==> src/rtl/ex_pkg.sv <==
// Shared constants for the execute stage: widths, ALU opcodes, CCR bit positions,
// jump-select codes and operand-B source codes.
package ex_pkg;

  localparam int unsigned DATA_W = 16;
  localparam int unsigned SHMT_W = 4;
  localparam int unsigned OP_W   = 4;
  localparam int unsigned CCR_W  = 4;
  localparam int unsigned IMM_W  = 4;

  localparam logic [OP_W-1:0] OP_ADD = 4'd0;
  localparam logic [OP_W-1:0] OP_SUB = 4'd1;
  localparam logic [OP_W-1:0] OP_AND = 4'd2;
  localparam logic [OP_W-1:0] OP_OR  = 4'd3;
  localparam logic [OP_W-1:0] OP_NOT = 4'd4;
  localparam logic [OP_W-1:0] OP_INC = 4'd5;
  localparam logic [OP_W-1:0] OP_DEC = 4'd6;
  localparam logic [OP_W-1:0] OP_SHL = 4'd7;
  localparam logic [OP_W-1:0] OP_SHR = 4'd8;
  localparam logic [OP_W-1:0] OP_MOV = 4'd9;
  localparam logic [OP_W-1:0] OP_CMP = 4'd10;
  localparam logic [OP_W-1:0] OP_NOP = 4'd11;

  localparam int unsigned CCR_Z   = 0;
  localparam int unsigned CCR_N   = 1;
  localparam int unsigned CCR_C   = 2;
  localparam int unsigned CCR_INT = 3;

  localparam logic [1:0] JMP_Z      = 2'd0;
  localparam logic [1:0] JMP_N      = 2'd1;
  localparam logic [1:0] JMP_C      = 2'd2;
  localparam logic [1:0] JMP_ALWAYS = 2'd3;

  localparam logic [1:0] SRC_RSRC = 2'd0;
  localparam logic [1:0] SRC_DATA = 2'd1;
  localparam logic [1:0] SRC_IMM  = 2'd2;
  localparam logic [1:0] SRC_ZERO = 2'd3;

endpackage

==> src/rtl/ex_alu.sv <==
// Combinational ALU: result plus candidate Z/N/C values and which of them the op updates.
module ex_alu
  import ex_pkg::*;
(
  input  logic [OP_W-1:0]   op,
  input  logic [DATA_W-1:0] a,
  input  logic [DATA_W-1:0] b,
  input  logic [SHMT_W-1:0] shmt,
  output logic [DATA_W-1:0] result,
  output logic              z,
  output logic              n,
  output logic              c,
  output logic              c_valid,
  output logic              zn_valid
);

  logic [DATA_W:0]   sum;
  logic [DATA_W:0]   diff;
  logic [DATA_W:0]   shl_ext;
  logic [DATA_W:0]   shr_ext;
  logic [DATA_W-1:0] flag_src;

  always_comb begin
    sum      = {1'b0, a} + {1'b0, b};
    // MSB of the widened difference is the unsigned borrow (a < b)
    diff     = {1'b0, a} - {1'b0, b};
    shl_ext  = {1'b0, a} << shmt;
    shr_ext  = {a, 1'b0} >> shmt;
    result   = a;
    c        = 1'b0;
    c_valid  = 1'b0;
    zn_valid = 1'b1;
    case (op)
      OP_ADD: begin result = sum[DATA_W-1:0];  c = sum[DATA_W];  c_valid = 1'b1; end
      OP_SUB: begin result = diff[DATA_W-1:0]; c = diff[DATA_W]; c_valid = 1'b1; end
      OP_AND: result = a & b;
      OP_OR:  result = a | b;
      OP_NOT: result = ~a;
      OP_INC: begin result = a + DATA_W'(1); c = &a;  c_valid = 1'b1; end
      OP_DEC: begin result = a - DATA_W'(1); c = ~|a; c_valid = 1'b1; end
      // Bit shifted out last lands in the guard bit of the widened value
      OP_SHL: begin result = shl_ext[DATA_W-1:0]; c = shl_ext[DATA_W]; c_valid = |shmt; end
      OP_SHR: begin result = shr_ext[DATA_W:1];   c = shr_ext[0];      c_valid = |shmt; end
      OP_MOV: begin result = b; zn_valid = 1'b0; end
      OP_CMP: begin result = a; c = diff[DATA_W]; c_valid = 1'b1; end
      default: zn_valid = 1'b0;
    endcase
    flag_src = (op == OP_CMP) ? diff[DATA_W-1:0] : result;
    z        = ~|flag_src;
    n        = flag_src[DATA_W-1];
  end

endmodule

==> src/rtl/ex_stage.sv <==
// Execute stage: operand-B select, ALU, jump decision and the CCR {INT,C,N,Z} register.
module ex_stage
  import ex_pkg::*;
(
  input  logic              clk,
  input  logic              reset,
  input  logic              stall,
  input  logic [OP_W-1:0]   ALU_OP,
  input  logic [1:0]        ALU_src1,
  input  logic [DATA_W-1:0] Rdst_val,
  input  logic [DATA_W-1:0] Rsrc_val,
  input  logic [DATA_W-1:0] Data,
  input  logic [IMM_W-1:0]  hash_imm,
  input  logic [SHMT_W-1:0] Shmt,
  input  logic              set_Z,
  input  logic              set_N,
  input  logic              set_C,
  input  logic              set_INT,
  input  logic              clr_Z,
  input  logic              clr_N,
  input  logic              clr_C,
  input  logic              clr_INT,
  input  logic              is_jmp,
  input  logic [1:0]        jmp_sel,
  input  logic              flags_pop_vld,
  input  logic [CCR_W-1:0]  flags_pop_data,
  output logic [DATA_W-1:0] alu_result,
  output logic [CCR_W-1:0]  flags_out,
  output logic              take_jmp,
  output logic [DATA_W-1:0] jmp_target
);

  logic [CCR_W-1:0]  ccr;
  logic [CCR_W-1:0]  ccr_next;
  logic [CCR_W-1:0]  set_vec;
  logic [CCR_W-1:0]  clr_vec;
  logic [CCR_W-1:0]  jmp_clr;
  logic [CCR_W-1:0]  alu_mask;
  logic [CCR_W-1:0]  alu_val;
  logic [DATA_W-1:0] opnd_b;
  logic              alu_z;
  logic              alu_n;
  logic              alu_c;
  logic              alu_c_valid;
  logic              alu_zn_valid;

  always_comb begin
    case (ALU_src1)
      SRC_RSRC: opnd_b = Rsrc_val;
      SRC_DATA: opnd_b = Data;
      SRC_IMM:  opnd_b = DATA_W'(hash_imm);
      default:  opnd_b = '0;
    endcase
  end

  ex_alu u_alu (
    .op       (ALU_OP),
    .a        (Rdst_val),
    .b        (opnd_b),
    .shmt     (Shmt),
    .result   (alu_result),
    .z        (alu_z),
    .n        (alu_n),
    .c        (alu_c),
    .c_valid  (alu_c_valid),
    .zn_valid (alu_zn_valid)
  );

  assign jmp_target = Rdst_val;

  // Jump decision uses the registered CCR; a taken conditional jump consumes its flag
  always_comb begin
    take_jmp = is_jmp & ((jmp_sel == JMP_ALWAYS) | ccr[jmp_sel]);
    jmp_clr  = '0;
    if (take_jmp && (jmp_sel != JMP_ALWAYS)) jmp_clr[jmp_sel] = 1'b1;
  end

  always_comb begin
    set_vec  = {set_INT, set_C, set_N, set_Z};
    clr_vec  = {clr_INT, clr_C, clr_N, clr_Z};
    alu_mask = {1'b0, alu_c_valid, alu_zn_valid, alu_zn_valid};
    alu_val  = {1'b0, alu_c, alu_n, alu_z};
    ccr_next = ccr;
    // Popped flags come from MEM, which keeps running while EX is stalled
    if (flags_pop_vld) begin
      ccr_next = flags_pop_data;
    end else if (!stall) begin
      ccr_next = ((((ccr & ~alu_mask) | (alu_val & alu_mask)) & ~jmp_clr) | set_vec) & ~clr_vec;
    end
  end

  always_ff @(posedge clk) begin
    if (reset) ccr <= '0;
    else       ccr <= ccr_next;
  end

  assign flags_out = ccr;

endmodule
==> config.mk <==
export PLATFORM = ihp-sg13g2
export DESIGN_NAME = ex_stage
export DESIGN_NICKNAME = d
export VERILOG_FILES = /design/src/rtl/ex_pkg.sv /design/src/rtl/ex_alu.sv /design/src/rtl/ex_stage.sv
export SDC_FILE = /design/constraint.sdc
export NUM_CORES = 1
export LEC_CHECK = 0
export ABC_CLOCK_PERIOD_IN_PS = 3500
export BUFFER_PORTS_ARGS = -buffer_cell sg13g2_buf_2
export CAP_MARGIN = 10
export CELL_PAD_IN_SITES_DETAIL_PLACEMENT = 1
export CELL_PAD_IN_SITES_GLOBAL_PLACEMENT = 1
export CORE_ASPECT_RATIO = 0.6
export CORE_MARGIN = 20
export CORE_UTILIZATION = 35
export DETAILED_ROUTE_END_ITERATION = 10
export PLACE_DENSITY_LB_ADDON = 0.1
export SLEW_MARGIN = 20
export SYNTH_ARGS = -nofsm -noshare
export SYNTH_HDL_FRONTEND = slang
export SYNTH_SLANG_ARGS = --single-unit
export TNS_END_PERCENT = 20
==> constraint.sdc <==
create_clock -name clk -period 3.5 [get_ports clk]
set_clock_uncertainty 0.1 [all_clocks]
set_input_delay 0.525 -clock clk [delete_from_list [all_inputs] [get_ports clk]]
set_output_delay 0.525 -clock clk [all_outputs]
set_load 0.02 [all_outputs]
# Yosys cells after proc, flatten, opt, wreduce, memory -nomap -nowiden
# Index checks and enable logic that the tools add are counted.
# word_totals
ff_bits	4
latch_bits	0
ram_bits	0
rom_bits	0
out_inout_bits	37
memories	0
# classes
addsub	4
n_mul	0
n_div	0
order_cmp	2
eq_ne	15
n_shift	2
n_mux	13
n_bitwise	14
reduce_logical	14
# op_table
op	n
one-hot mux 16 bit (10 select lines)	1
one-hot mux 16 bit (3 select lines)	1
OR reduction 16 bit	2
adder 16 x 16 -> 17 bit	1
left shift 16 x 4 -> 17 bit	1
right shift 17 x 4 -> 17 bit	1
subtractor 16 x 16 -> 17 bit	1
adder 16 x 1 -> 16 bit, second input constant	1
AND 16 bit	1
== test 4 x 3 -> 1 bit, second input constant	4
2-to-1 mux 16 bit	1
NOT 16 bit	1
OR 16 bit	1
AND reduction 16 bit	1
subtractor 16 x 1 -> 16 bit, second input constant	1
AND 4 bit	3
== test 4 bit, second input constant	3
2-to-1 mux 4 bit	3
OR reduction 10 bit	1
== test 4 x 2 -> 1 bit, second input constant	2
NOT 4 bit	2
one-hot mux 1 bit (6 select lines)	1
OR reduction 5 bit	1
== test 2 bit, second input constant	2
other kinds (22)	27

# Logic depth before layout (Yosys ltp)
# Gate-level depths: netlist (run 1).
# depth
ltp_word	14
ltp_mapped	17
mapped_depth_nobuf	12

# Modules after synthesis
# A second synthesis (run 1) with hierarchy kept.
# hier_totals
hier_cells	1135
area_unflattened_um2	11739.3
# modules_own_cells
mod	n_inst	cells_each	area_per_inst_um2	seq_area_each_um2
ex_alu	1	1013	10460.2	0.0
ex_stage	1	122	1279.0	196.0

# Worst setup path before layout (run 1)
# OpenSTA, ideal clock, no wires.
# synth_path
kind	input port to output port
startpoint	in ALU_src1[1]
endpoint	out alu_result[11]
arrival_ns	2.221
required_time_ns	2.875
setup_slack_ns	0.654
stages	13
n_path_buf	3
path_cell_list	buf_16 -> mux2_2 -> mux2_2 -> buf_1 -> a221oi_1 -> o21ai_1 -> buf_8 -> a21o_1 -> a221oi_1 -> nor2_1 -> o21ai_1 -> mux2_2 -> o21ai_1
# synth_between
elab_chain_len	4
elab_cells_between_ends	9
cone_classes	add/sub (2); eq/ne (2); mux (2); bitwise (2); reduce/logical (1)
# synth_lines
item	line	rtl
start: declaration	ex_stage.sv:9	input logic [1:0] ALU_src1,
== test 2 bit, or another cell as far along	ex_stage.sv:48	case (ALU_src1)
one-hot mux 16 bit (3 select lines) (*)	ex_stage.sv:48	
subtractor 16 x 16 -> 17 bit, or another cell as far along	ex_alu.sv:26	diff = {1'b0, a} - {1'b0, b};
one-hot mux 16 bit (10 select lines) (*)	ex_alu.sv:33	case (op)
end: declaration	ex_stage.sv:27	output logic [DATA_W-1:0] alu_result,
# Every way passes the cells marked *; elsewhere a longest branch is shown, timed or not.

# Worst setup path in the final report (run 1)
# layout_path
startpoint	in ALU_src1[0]
endpoint	out alu_result[15]
# Same word-level chain as after synthesis.

==> results.sh, run 1 <==
export IMPL_relSlewSlack_pct=74.3
export IMPL_start_util_pct=36.6
export IMPL_io_buffers=117
export IMPL_status="complete, no violations"
export IMPL_num_tap_cells=0
export IMPL_area_growth_pct=6.62
export IMPL_grt_pass1_wl_mm=73.2
export IMPL_drv_cap=0
export IMPL_wl_metal3_mm=27.1
export IMPL_htreeDepth=1
export IMPL_crit_path_end_kind="output pin"
export IMPL_largest_reg_flops=4
export IMPL_synth_top_area_share_pct=10.5
export IMPL_clock_sinks=4
export IMPL_wl_metal2_mm=21.2
export IMPL_grt_max_degree=9
export IMPL_rows=37
export IMPL_clock_fmax_mhz=300
export IMPL_finalSetupTns_ns=0
export IMPL_hold_buffers=0
export IMPL_place_ws_ns=0.105
export IMPL_crit_type="in -> out"
export IMPL_ir_worst_vdd_mv=1.44
export IMPL_finalCriticalPeriod_ns=3.33
export IMPL_fp_dieW_um=283
export IMPL_critPathMaxStageDelay_ns=0.25
export IMPL_synth_area_leaders="mux2_1 (11%), o21ai_1 (7.0%), nand2_1 (6.7%), a21oi_1 (6.7%), nor2_1 (6.4%)"
export IMPL_grt_pass1_vias=9660
export IMPL_track_usage_pct=12.1
export IMPL_dieArea_sq_um=52600
export IMPL_cp_data_required_time_ns=2.87
export IMPL_drive_gt1_share_pct=12.5
export IMPL_antenna_found_initial=0
export IMPL_diodes=0
export IMPL_first_pass_iters=4
export IMPL_ant_nets=0
export IMPL_leakagePower_nw=1210
export IMPL_syn_avg_cell_area_sq_um=10.7
export IMPL_insertion_delay_ns=0.12
export IMPL_vias=9154
export IMPL_min_period_over_period_pct=95.2
export IMPL_clk_pin_slew_worst_paths_ns=0.02
export IMPL_synth_distinct_cells=43
export IMPL_coreArea_sq_um=33900
export IMPL_cts_root_buffer="buf_8"
export IMPL_path_cells="buf_2, buf_8, mux2_1, a21o_1, and4_1, and3_1, nor3_1, a221oi_1, nand3_1, buf_4, a21oi_1, o21ai_1, xnor2_1, o21ai_1, buf_2"
export IMPL_ioPinCount=118
export IMPL_dr_wl_metal4_mm=1.25
export IMPL_routed_wl_mm=49.9
export IMPL_grt_overflow=0
export IMPL_drc=0
export IMPL_drv_fanout=0
export IMPL_drtIter0Drc=495
export IMPL_synth_top_cell_by_area="mux2_1"
export IMPL_arrival_ns=2.71
export IMPL_die_h_um=186
export IMPL_synth_seq_area_share_pct=1.58
export IMPL_synth_area_sq_um=12400
export IMPL_fillers=2761
export IMPL_rsz0062_at_grt="false"
export IMPL_cts_buffer_depth=2
export IMPL_worstPathMaxFanout=8
export IMPL_fin_ws_ns=0.167
export IMPL_critPathLaunchType="primary input"
export IMPL_place_gp_congestion=0.577
export IMPL_maxSlewViolCount=0
export IMPL_ys_seq_elements=4
export IMPL_synthCells=1163
export IMPL_setup_viol=0
export IMPL_cpMaxStageDelayCell="a221oi_1"
export IMPL_avgViaCountPerCell=7.08
export IMPL_min_path_type="reg -> reg"
export IMPL_p_per_area_nw_per_um2=69.5
export IMPL_synth_warnings=1
export IMPL_cts_tree="done"
export IMPL_hold_viol=0
export IMPL_fin_nets=1376
export IMPL_routedWlPerCell_um=38.6
export IMPL_place_hpwl_mm=43.2
export IMPL_cts_buffers_inserted=3
export IMPL_tightest_slew_ns=0.644
==> through the flow <==
stage / utilization [%] / hold slack (ns) / cell area (sq um) / power, mW / instances
global placement: 38.7 / 0.268 / 13100 / 0.809 / 1288
finish: 39.0 / 0.269 / 13200 / 0.919 / 1293
CTS: 38.9 / 0.275 / 13200 / 0.900 / 1291
floorplan: - / 0.298 / 12400 / 0.595 / 1166
global route: 39.0 / 0.297 / 13200 / 0.983 / 1293
detailed placement: 38.7 / 0.270 / 13100 / 0.815 / 1288
==> synth_stat cells (all sizes together) <==
cell,n
nand2b,26
nor2b,21
buf,155
tiehi,1
xor2,6
xnor2,28
nand4,24
nor4,33
o21ai,95
or2,17
and2,37
mux2,80
a21o,29
nand2,117
a21oi,96
a221oi,44
nor3,57
inv,36
and3,14
and4,7
or3,9
a22oi,45
nand3,50
mux4,12
nand3b,5
nor2,110
dfrbpq,4
or4,5
==> worst max-delay path: cells and delay by family <==
kind | cells | cell delay (ns)
AO/OA/AOI/OAI | 5 | 0.72
XOR/XNOR | 1 | 0.11
buffers and inverters | 4 | 0.48
multiplexers | 1 | 0.20
AND/OR/NAND/NOR | 4 | 0.66
==> cell families after synthesis <==
family	after synthesis	share of synthesized area, %
AO/OA/AOI/OAI	309	26.3
multiplexers	92	15.5
XOR/XNOR	34	3.98
buffers and inverters	191	14.3
other	1	0.0586
AND/OR/NAND/NOR	532	38.3
flip-flops	4	1.58
==> power by group <==
part / internal, mW / switching (mW)
Combinational: 0.288 / 0.481
Sequential: 0.0653 / 0.00205
Clock: 0.0627 / 0.0186
Total: 0.416 / 0.502
==> cells in the final DEF, fill, tap and decap left out, drive strengths merged <==
cell type,count
buf,282
nand2,117
nor2,110
a21oi,96
o21ai,95
mux2,80
nor3,57
nand3,50
a22oi,45
a221oi,44
and2,37
inv,36
nor4,33
a21o,29
xnor2,28
nand2b,26
nand4,24
nor2b,21
or2,17
and3,14
mux4,12
or3,9
and4,7
xor2,6
nand3b,5
or4,5
dfrbpq,4
tiehi,4
==> routing by layer <==
| layer | global-route usage, % | part of all wire, % | vias to the layer above |
|---|---|---|---|
| Metal3 | 23.6 | 54 | 229 |
| Metal1 | - | - | 4432 |
| Metal2 | 24.6 | 42 | 4474 |
| Metal4 | 0.00842 | 2.5 | 19 |
| Metal5 | 0.259 | 0.76 | - |
==> cell type report <==
class                           count  area (sq um)  share of cell area [%]
Inverter                           36           207                    1.57
Tie cell                            4          29.0                   0.220
Multi-Input combinational cell    967         10400                    78.9
Clock buffer                        3          70.8                   0.536
Sequential cell                     4           196                    1.48
Timing Repair Buffer              279          2290                    17.3
==> path summary, 6_finish.rpt <==
path                               end  cells past startpoint                 startpoint  slack (ns)
min reg2reg  flags_out[3]$_SDFFE_PP0P_                      4  flags_out[3]$_SDFFE_PP0P_        0.27
min          flags_out[3]$_SDFFE_PP0P_                      4  flags_out[3]$_SDFFE_PP0P_        0.27
max reg2reg  flags_out[0]$_SDFFE_PP0P_                     10  flags_out[1]$_SDFFE_PP0P_        1.60
max                     alu_result[15]                     15                ALU_src1[0]        0.17
==> timing repair <==
item / 4_1_cts / 5_1_grt
setup buffers: 0 / 2
endpoints found under the setup margin: 0 / 1
gates resized for setup: 0 / 1
Note: power is estimated with default switching activity, not from simulation.
==> run 2, diff against run 1 <==
==> constraint.sdc (replaced) <==
create_clock -name clk -period 3.5 [get_ports clk]
set_clock_uncertainty 0.1 [all_clocks]
set_input_delay 0 -clock clk [delete_from_list [all_inputs] [get_ports clk]]
set_output_delay 0 -clock clk [all_outputs]
set_load 0.02 [all_outputs]
==> results.sh, run 2 (synthesized netlist as in run 1, its figures left out) <==
export IMPL_status="complete, no violations"
export IMPL_vias=9011
export IMPL_critPathLaunchType="primary input"
export IMPL_worstPathMaxFanout=8
export IMPL_finalPower_mw=0.910
export IMPL_grt_overflow=0
export IMPL_register_area_sq_um=196
export IMPL_io_buffers=117
export IMPL_crit_type="in -> reg"
export IMPL_multi_input_area_sq_um=10400
export IMPL_place_gp_congestion=0.560
export IMPL_ir_worst_vdd_mv=2.59
export IMPL_cts_buffers_inserted=3
export IMPL_cts_buffer_depth=2
export IMPL_antenna_found_initial=0
export IMPL_p_per_area_nw_per_um2=70.1
export IMPL_leakagePower_nw=1220
export IMPL_min_path_type="in -> reg"
export IMPL_cts_resized=0
export IMPL_drc=0
export IMPL_hold_viol=0
export IMPL_routed_wl_mm=49.6
export IMPL_track_usage_pct=12.1
export IMPL_tightest_slew_ns=0.747
export IMPL_coreArea_sq_um=33900
export IMPL_critPathMaxStageDelay_ns=0.36
export IMPL_final_cell_mix="buf_2 (122), buf_1 (122), nand2_1 (114)"
export IMPL_num_tap_cells=0
export IMPL_clk_pin_slew_worst_paths_ns=0.02
export IMPL_largest_reg_flops=4
export IMPL_clock_sinks=4
export IMPL_drv_cap=0
export IMPL_path_cells="buf_2, buf_1, buf_1, mux2_1, nand3_1, nand2_1, a221oi_1, nor3_1, a221oi_1, nand3_1, nand2_1, xnor2_1, or4_2, o21ai_1, a21o_1"
export IMPL_place_hpwl_mm=42.8
export IMPL_rsz0062_at_grt="false"
export IMPL_diodes=0
export IMPL_relSlewSlack_pct=70.2
export IMPL_grt_max_degree=9
export IMPL_die_h_um=186
export IMPL_ioPinCount=118
export IMPL_cp_data_required_time_ns=3.40
export IMPL_area_growth_pct=4.74
export IMPL_placedCellCount=1255
export IMPL_dieArea_sq_um=52600
export IMPL_finalCriticalPeriod_ns=3.07
export IMPL_fin_nets=1345
export IMPL_setup_viol=0
export IMPL_clock_fmax_mhz=326
export IMPL_min_period_over_period_pct=87.6
export IMPL_crit_path_end_kind="flop"
export IMPL_first_pass_iters=4
export IMPL_drive_gt1_share_pct=12.0
export IMPL_drtIter0Drc=453
export IMPL_maxSlewViolCount=0
export IMPL_grt_pass1_wl_mm=72.5
export IMPL_finalSetupTns_ns=0
export IMPL_routedWlPerCell_um=39.3
export IMPL_fillers=2737
export IMPL_fin_ws_ns=0.435
export IMPL_drv_fanout=0
export IMPL_avgViaCountPerCell=7.14
export IMPL_cts_tree="done"
export IMPL_insertion_delay_ns=0.12
export IMPL_grt_pass1_vias=9661
export IMPL_htreeDepth=1
export IMPL_ant_nets=0
export IMPL_fp_dieW_um=283
export IMPL_stdcell_count=1262
export IMPL_rows=37
export IMPL_cpMaxStageDelayCell="a221oi_1"
export IMPL_place_ws_ns=0.377
export IMPL_arrival_ns=2.97
export IMPL_start_util_pct=36.6
export IMPL_cts_root_buffer="buf_8"
-- run 2: changes by cell type in the layout (fill, tap and decap cells not counted) --
cell	previous run	this run
buf_2	129	122
buf_4	2	0
dlygate4sd3_1	0	4
buf_1	147	122
buf_8	4	3
-- run 2: where the power goes --
group,internal (mW),switching (mW)
Combinational,0.280,0.479
Clock,0.0627,0.0195
Sequential,0.0653,0.00191
-- run 2: layer usage --
metal	wire, um	part of all wire, %	up-vias	track usage, %
Metal5	380	0.77	-	0.207
Metal4	1140	2.3	17	0.0590
Metal3	27100	55	204	24.1
Metal2	21000	42	4433	23.8
Metal1	-	-	4357	-
-- run 2: final cells by class --
cell class | instances | area share (%)
Timing Repair Buffer | 248 | 15.9
Sequential cell | 4 | 1.51
Tie cell | 4 | 0.224
Clock buffer | 3 | 0.545
Multi-Input combinational cell | 967 | 80.3
Inverter | 36 | 1.59
-- run 2: timing repair --
| action | in CTS | in global routing |
|---|---|---|
| endpoints found under the hold margin | 3 | 0 |
| setup buffers | 0 | 0 |
| hold buffers | 4 | 0 |
| setup endpoints to repair | 0 | 0 |
-- run 2: critical path: cells and delay by family --
| kind | cells | cell delay [ns] |
|---|---|---|
| buffers and inverters | 3 | 0.64 |
| AO/OA/AOI/OAI | 4 | 0.88 |
| AND/OR/NAND/NOR | 6 | 1.02 |
| XOR/XNOR | 1 | 0.16 |
| multiplexers | 1 | 0.26 |
-- run 2: through the flow --
| stage | area (sq um) | hold slack (ns) | utilization, % |
|---|---|---|---|
| 2_1_floorplan | 12400 | -0.0441 | - |
| 6_report | 13000 | 0.0185 | 38.3 |
| 5_1_grt | 13000 | 0.0416 | 38.3 |
| 3_3_place_gp | 12800 | 0.0596 | 37.9 |
| 4_1_cts | 13000 | 0.0179 | 38.3 |
| 3_5_place_dp | 12800 | 0.0633 | 37.9 |
-- run 2: path summary, 6_finish.rpt --
check,startpoint,slack [ns],depth (start not counted),end
max,ALU_src1[0],0.43,15,flags_out[0]$_SDFFE_PP0P_
min,flags_pop_vld,0.02,3,flags_out[2]$_SDFFE_PP0P_
max reg2reg,flags_out[1]$_SDFFE_PP0P_,1.52,10,flags_out[0]$_SDFFE_PP0P_
min reg2reg,flags_out[1]$_SDFFE_PP0P_,0.34,4,flags_out[1]$_SDFFE_PP0P_
==> run 3, diff against run 2 <==
--- a/config.mk
+++ b/config.mk
@@ -5,7 +5,7 @@
 export SDC_FILE = /design/constraint.sdc
 export NUM_CORES = 1
 export LEC_CHECK = 0
-export ABC_CLOCK_PERIOD_IN_PS = 3500
+export ABC_CLOCK_PERIOD_IN_PS = 2800
 export BUFFER_PORTS_ARGS = -buffer_cell sg13g2_buf_2
 export CAP_MARGIN = 10
 export CELL_PAD_IN_SITES_DETAIL_PLACEMENT = 1
==> constraint.sdc (replaced) <==
create_clock -name clk -period 2.8 [get_ports clk]
set_clock_uncertainty 0.1 [all_clocks]
set_input_delay 0 -clock clk [delete_from_list [all_inputs] [get_ports clk]]
set_output_delay 0 -clock clk [all_outputs]
set_load 0.02 [all_outputs]
==> results.sh, run 3 (synthesized netlist as in run 1, its figures left out) <==
export IMPL_io_buffers=117
export IMPL_min_period_over_period_pct=96.1
export IMPL_crit_type="in -> reg"
export IMPL_critPathLaunchType="primary input"
export IMPL_track_usage_pct=12.5
export IMPL_insertion_delay_ns=0.12
export IMPL_dieArea_sq_um=52600
export IMPL_worstPathMaxFanout=8
export IMPL_first_pass_iters=4
export IMPL_final_area_sq_um=13500
export IMPL_cp_data_required_time_ns=2.70
export IMPL_antenna_found_initial=0
export IMPL_fin_nets=1405
export IMPL_cts_buffer_depth=2
export IMPL_gr_max_usage_layer="Metal3"
export IMPL_vias=9200
export IMPL_grt_max_degree=9
export IMPL_final_common_cell="buf_1"
export IMPL_grt_metal2_usage_pct=24.1
export IMPL_largest_reg_flops=4
export IMPL_place_gp_congestion=0.574
export IMPL_die_h_um=186
export IMPL_grt_pass1_wl_mm=74.2
export IMPL_use_metal4_pct=0.135
export IMPL_drive_gt1_share_pct=12.6
export IMPL_arrival_ns=2.59
export IMPL_relSlewSlack_pct=76.1
export IMPL_cts_buffers_inserted=3
export IMPL_placed_area_sq_um=13200
export IMPL_drtIter0Drc=490
export IMPL_coreArea_sq_um=33900
export IMPL_ant_nets=0
export IMPL_tightest_slew_ns=0.600
export IMPL_start_util_pct=36.6
export IMPL_cts_root_buffer="buf_8"
export IMPL_fin_util_pct=39.8
export IMPL_final_cell_mix="buf_1 (168), buf_2 (133), nand2_1 (114)"
export IMPL_routedWlPerCell_um=39.2
export IMPL_num_tap_cells=0
export IMPL_avgViaCountPerCell=6.96
export IMPL_drc=0
export IMPL_leakagePower_nw=1190
export IMPL_finalCriticalPeriod_ns=2.69
export IMPL_diodes=0
export IMPL_fin_ws_ns=0.109
export IMPL_min_path_type="in -> reg"
export IMPL_place_hpwl_mm=44.7
export IMPL_cts_tree="done"
export IMPL_drv_fanout=0
export IMPL_area_growth_pct=8.76
export IMPL_maxSlewViolCount=0
export IMPL_rows=37
export IMPL_setup_viol=0
export IMPL_crit_path_end_kind="flop"
export IMPL_clock_fmax_mhz=372
export IMPL_finalPower_mw=1.18
export IMPL_ioPinCount=118
export IMPL_grt_pass1_vias=9743
export IMPL_p_per_area_nw_per_um2=87.7
export IMPL_fp_dieW_um=283
export IMPL_clk_pin_slew_worst_paths_ns=0.02
export IMPL_place_ws_ns=0.0801
export IMPL_clock_sinks=4
export IMPL_ir_worst_vdd_mv=2.19
export IMPL_hold_viol=0
export IMPL_htreeDepth=1
export IMPL_status="complete, no violations"
export IMPL_drv_cap=0
export IMPL_routed_wl_mm=51.8
export IMPL_grt_use_metal3_pct=25.1
export IMPL_grt_overflow=0
==> run 3: area by class of cell <==
cell class / instances / area (sq um)
clock buffers: 3 / 70.8
fillers: 2755 / 20400
inverters: 36 / 207
multi-input cells: 967 / 10400
flip-flops and latches: 4 / 196
tie cells: 4 / 29.0
repair buffers: 308 / 2550
==> run 3: path summary, 6_finish.rpt <==
kind / from / to / slack, ns / cells past startpoint
worst max-delay path: ALU_src1[0] / flags_out[1]$_SDFFE_PP0P_ / 0.11 / 16
worst min-delay path: flags_pop_vld / flags_out[2]$_SDFFE_PP0P_ / 0.01 / 3
worst max register to register: flags_out[1]$_SDFFE_PP0P_ / flags_out[0]$_SDFFE_PP0P_ / 0.93 / 11
worst min register to register: flags_out[3]$_SDFFE_PP0P_ / flags_out[3]$_SDFFE_PP0P_ / 0.28 / 4
==> run 3: stage by stage <==
step	TNS [ns]	hold WS, ns	cells
after floorplan	0	-0.0441	1166
after global placement	0	0.0802	1295
after detailed placement	0	0.0778	1295
after CTS	0	0.00978	1302
after global routing	-0.0260	0.0273	1322
final	0	0.0112	1322
==> run 3: power by group <==
| group | switching [mW] | internal [mW] |
|---|---|---|
| clock | 0.0249 | 0.0784 |
| combinational | 0.623 | 0.371 |
| sequential | 0.00229 | 0.0816 |
| total | 0.650 | 0.531 |
==> run 3: layer usage <==
layer / up-vias / wire, um
Metal1: 4482 / -
Metal2: 4505 / 21800
Metal3: 198 / 28500
Metal4: 15 / 1060
Metal5: - / 389
==> run 3: critical path: stages <==
cell           delay, ns
buf_2               0.14
buf_2               0.16
mux2_2              0.23
a21oi_1             0.19
nor3_1              0.09
or3_1               0.22
a221oi_1            0.16
buf_2               0.13
and2_2              0.13
a21oi_2             0.11
and4_1              0.14
nor4_2              0.20
a21oi_1             0.10
nor4_1              0.14
nor3_1              0.06
dlygate4sd3_1       0.38
==> run 3: timing repair <==
item,in CTS,in global routing
endpoints found under the hold margin,3,0
resized for setup,0,5
hold buffers,4,0
endpoints found under the setup margin,0,2
setup buffers,0,21
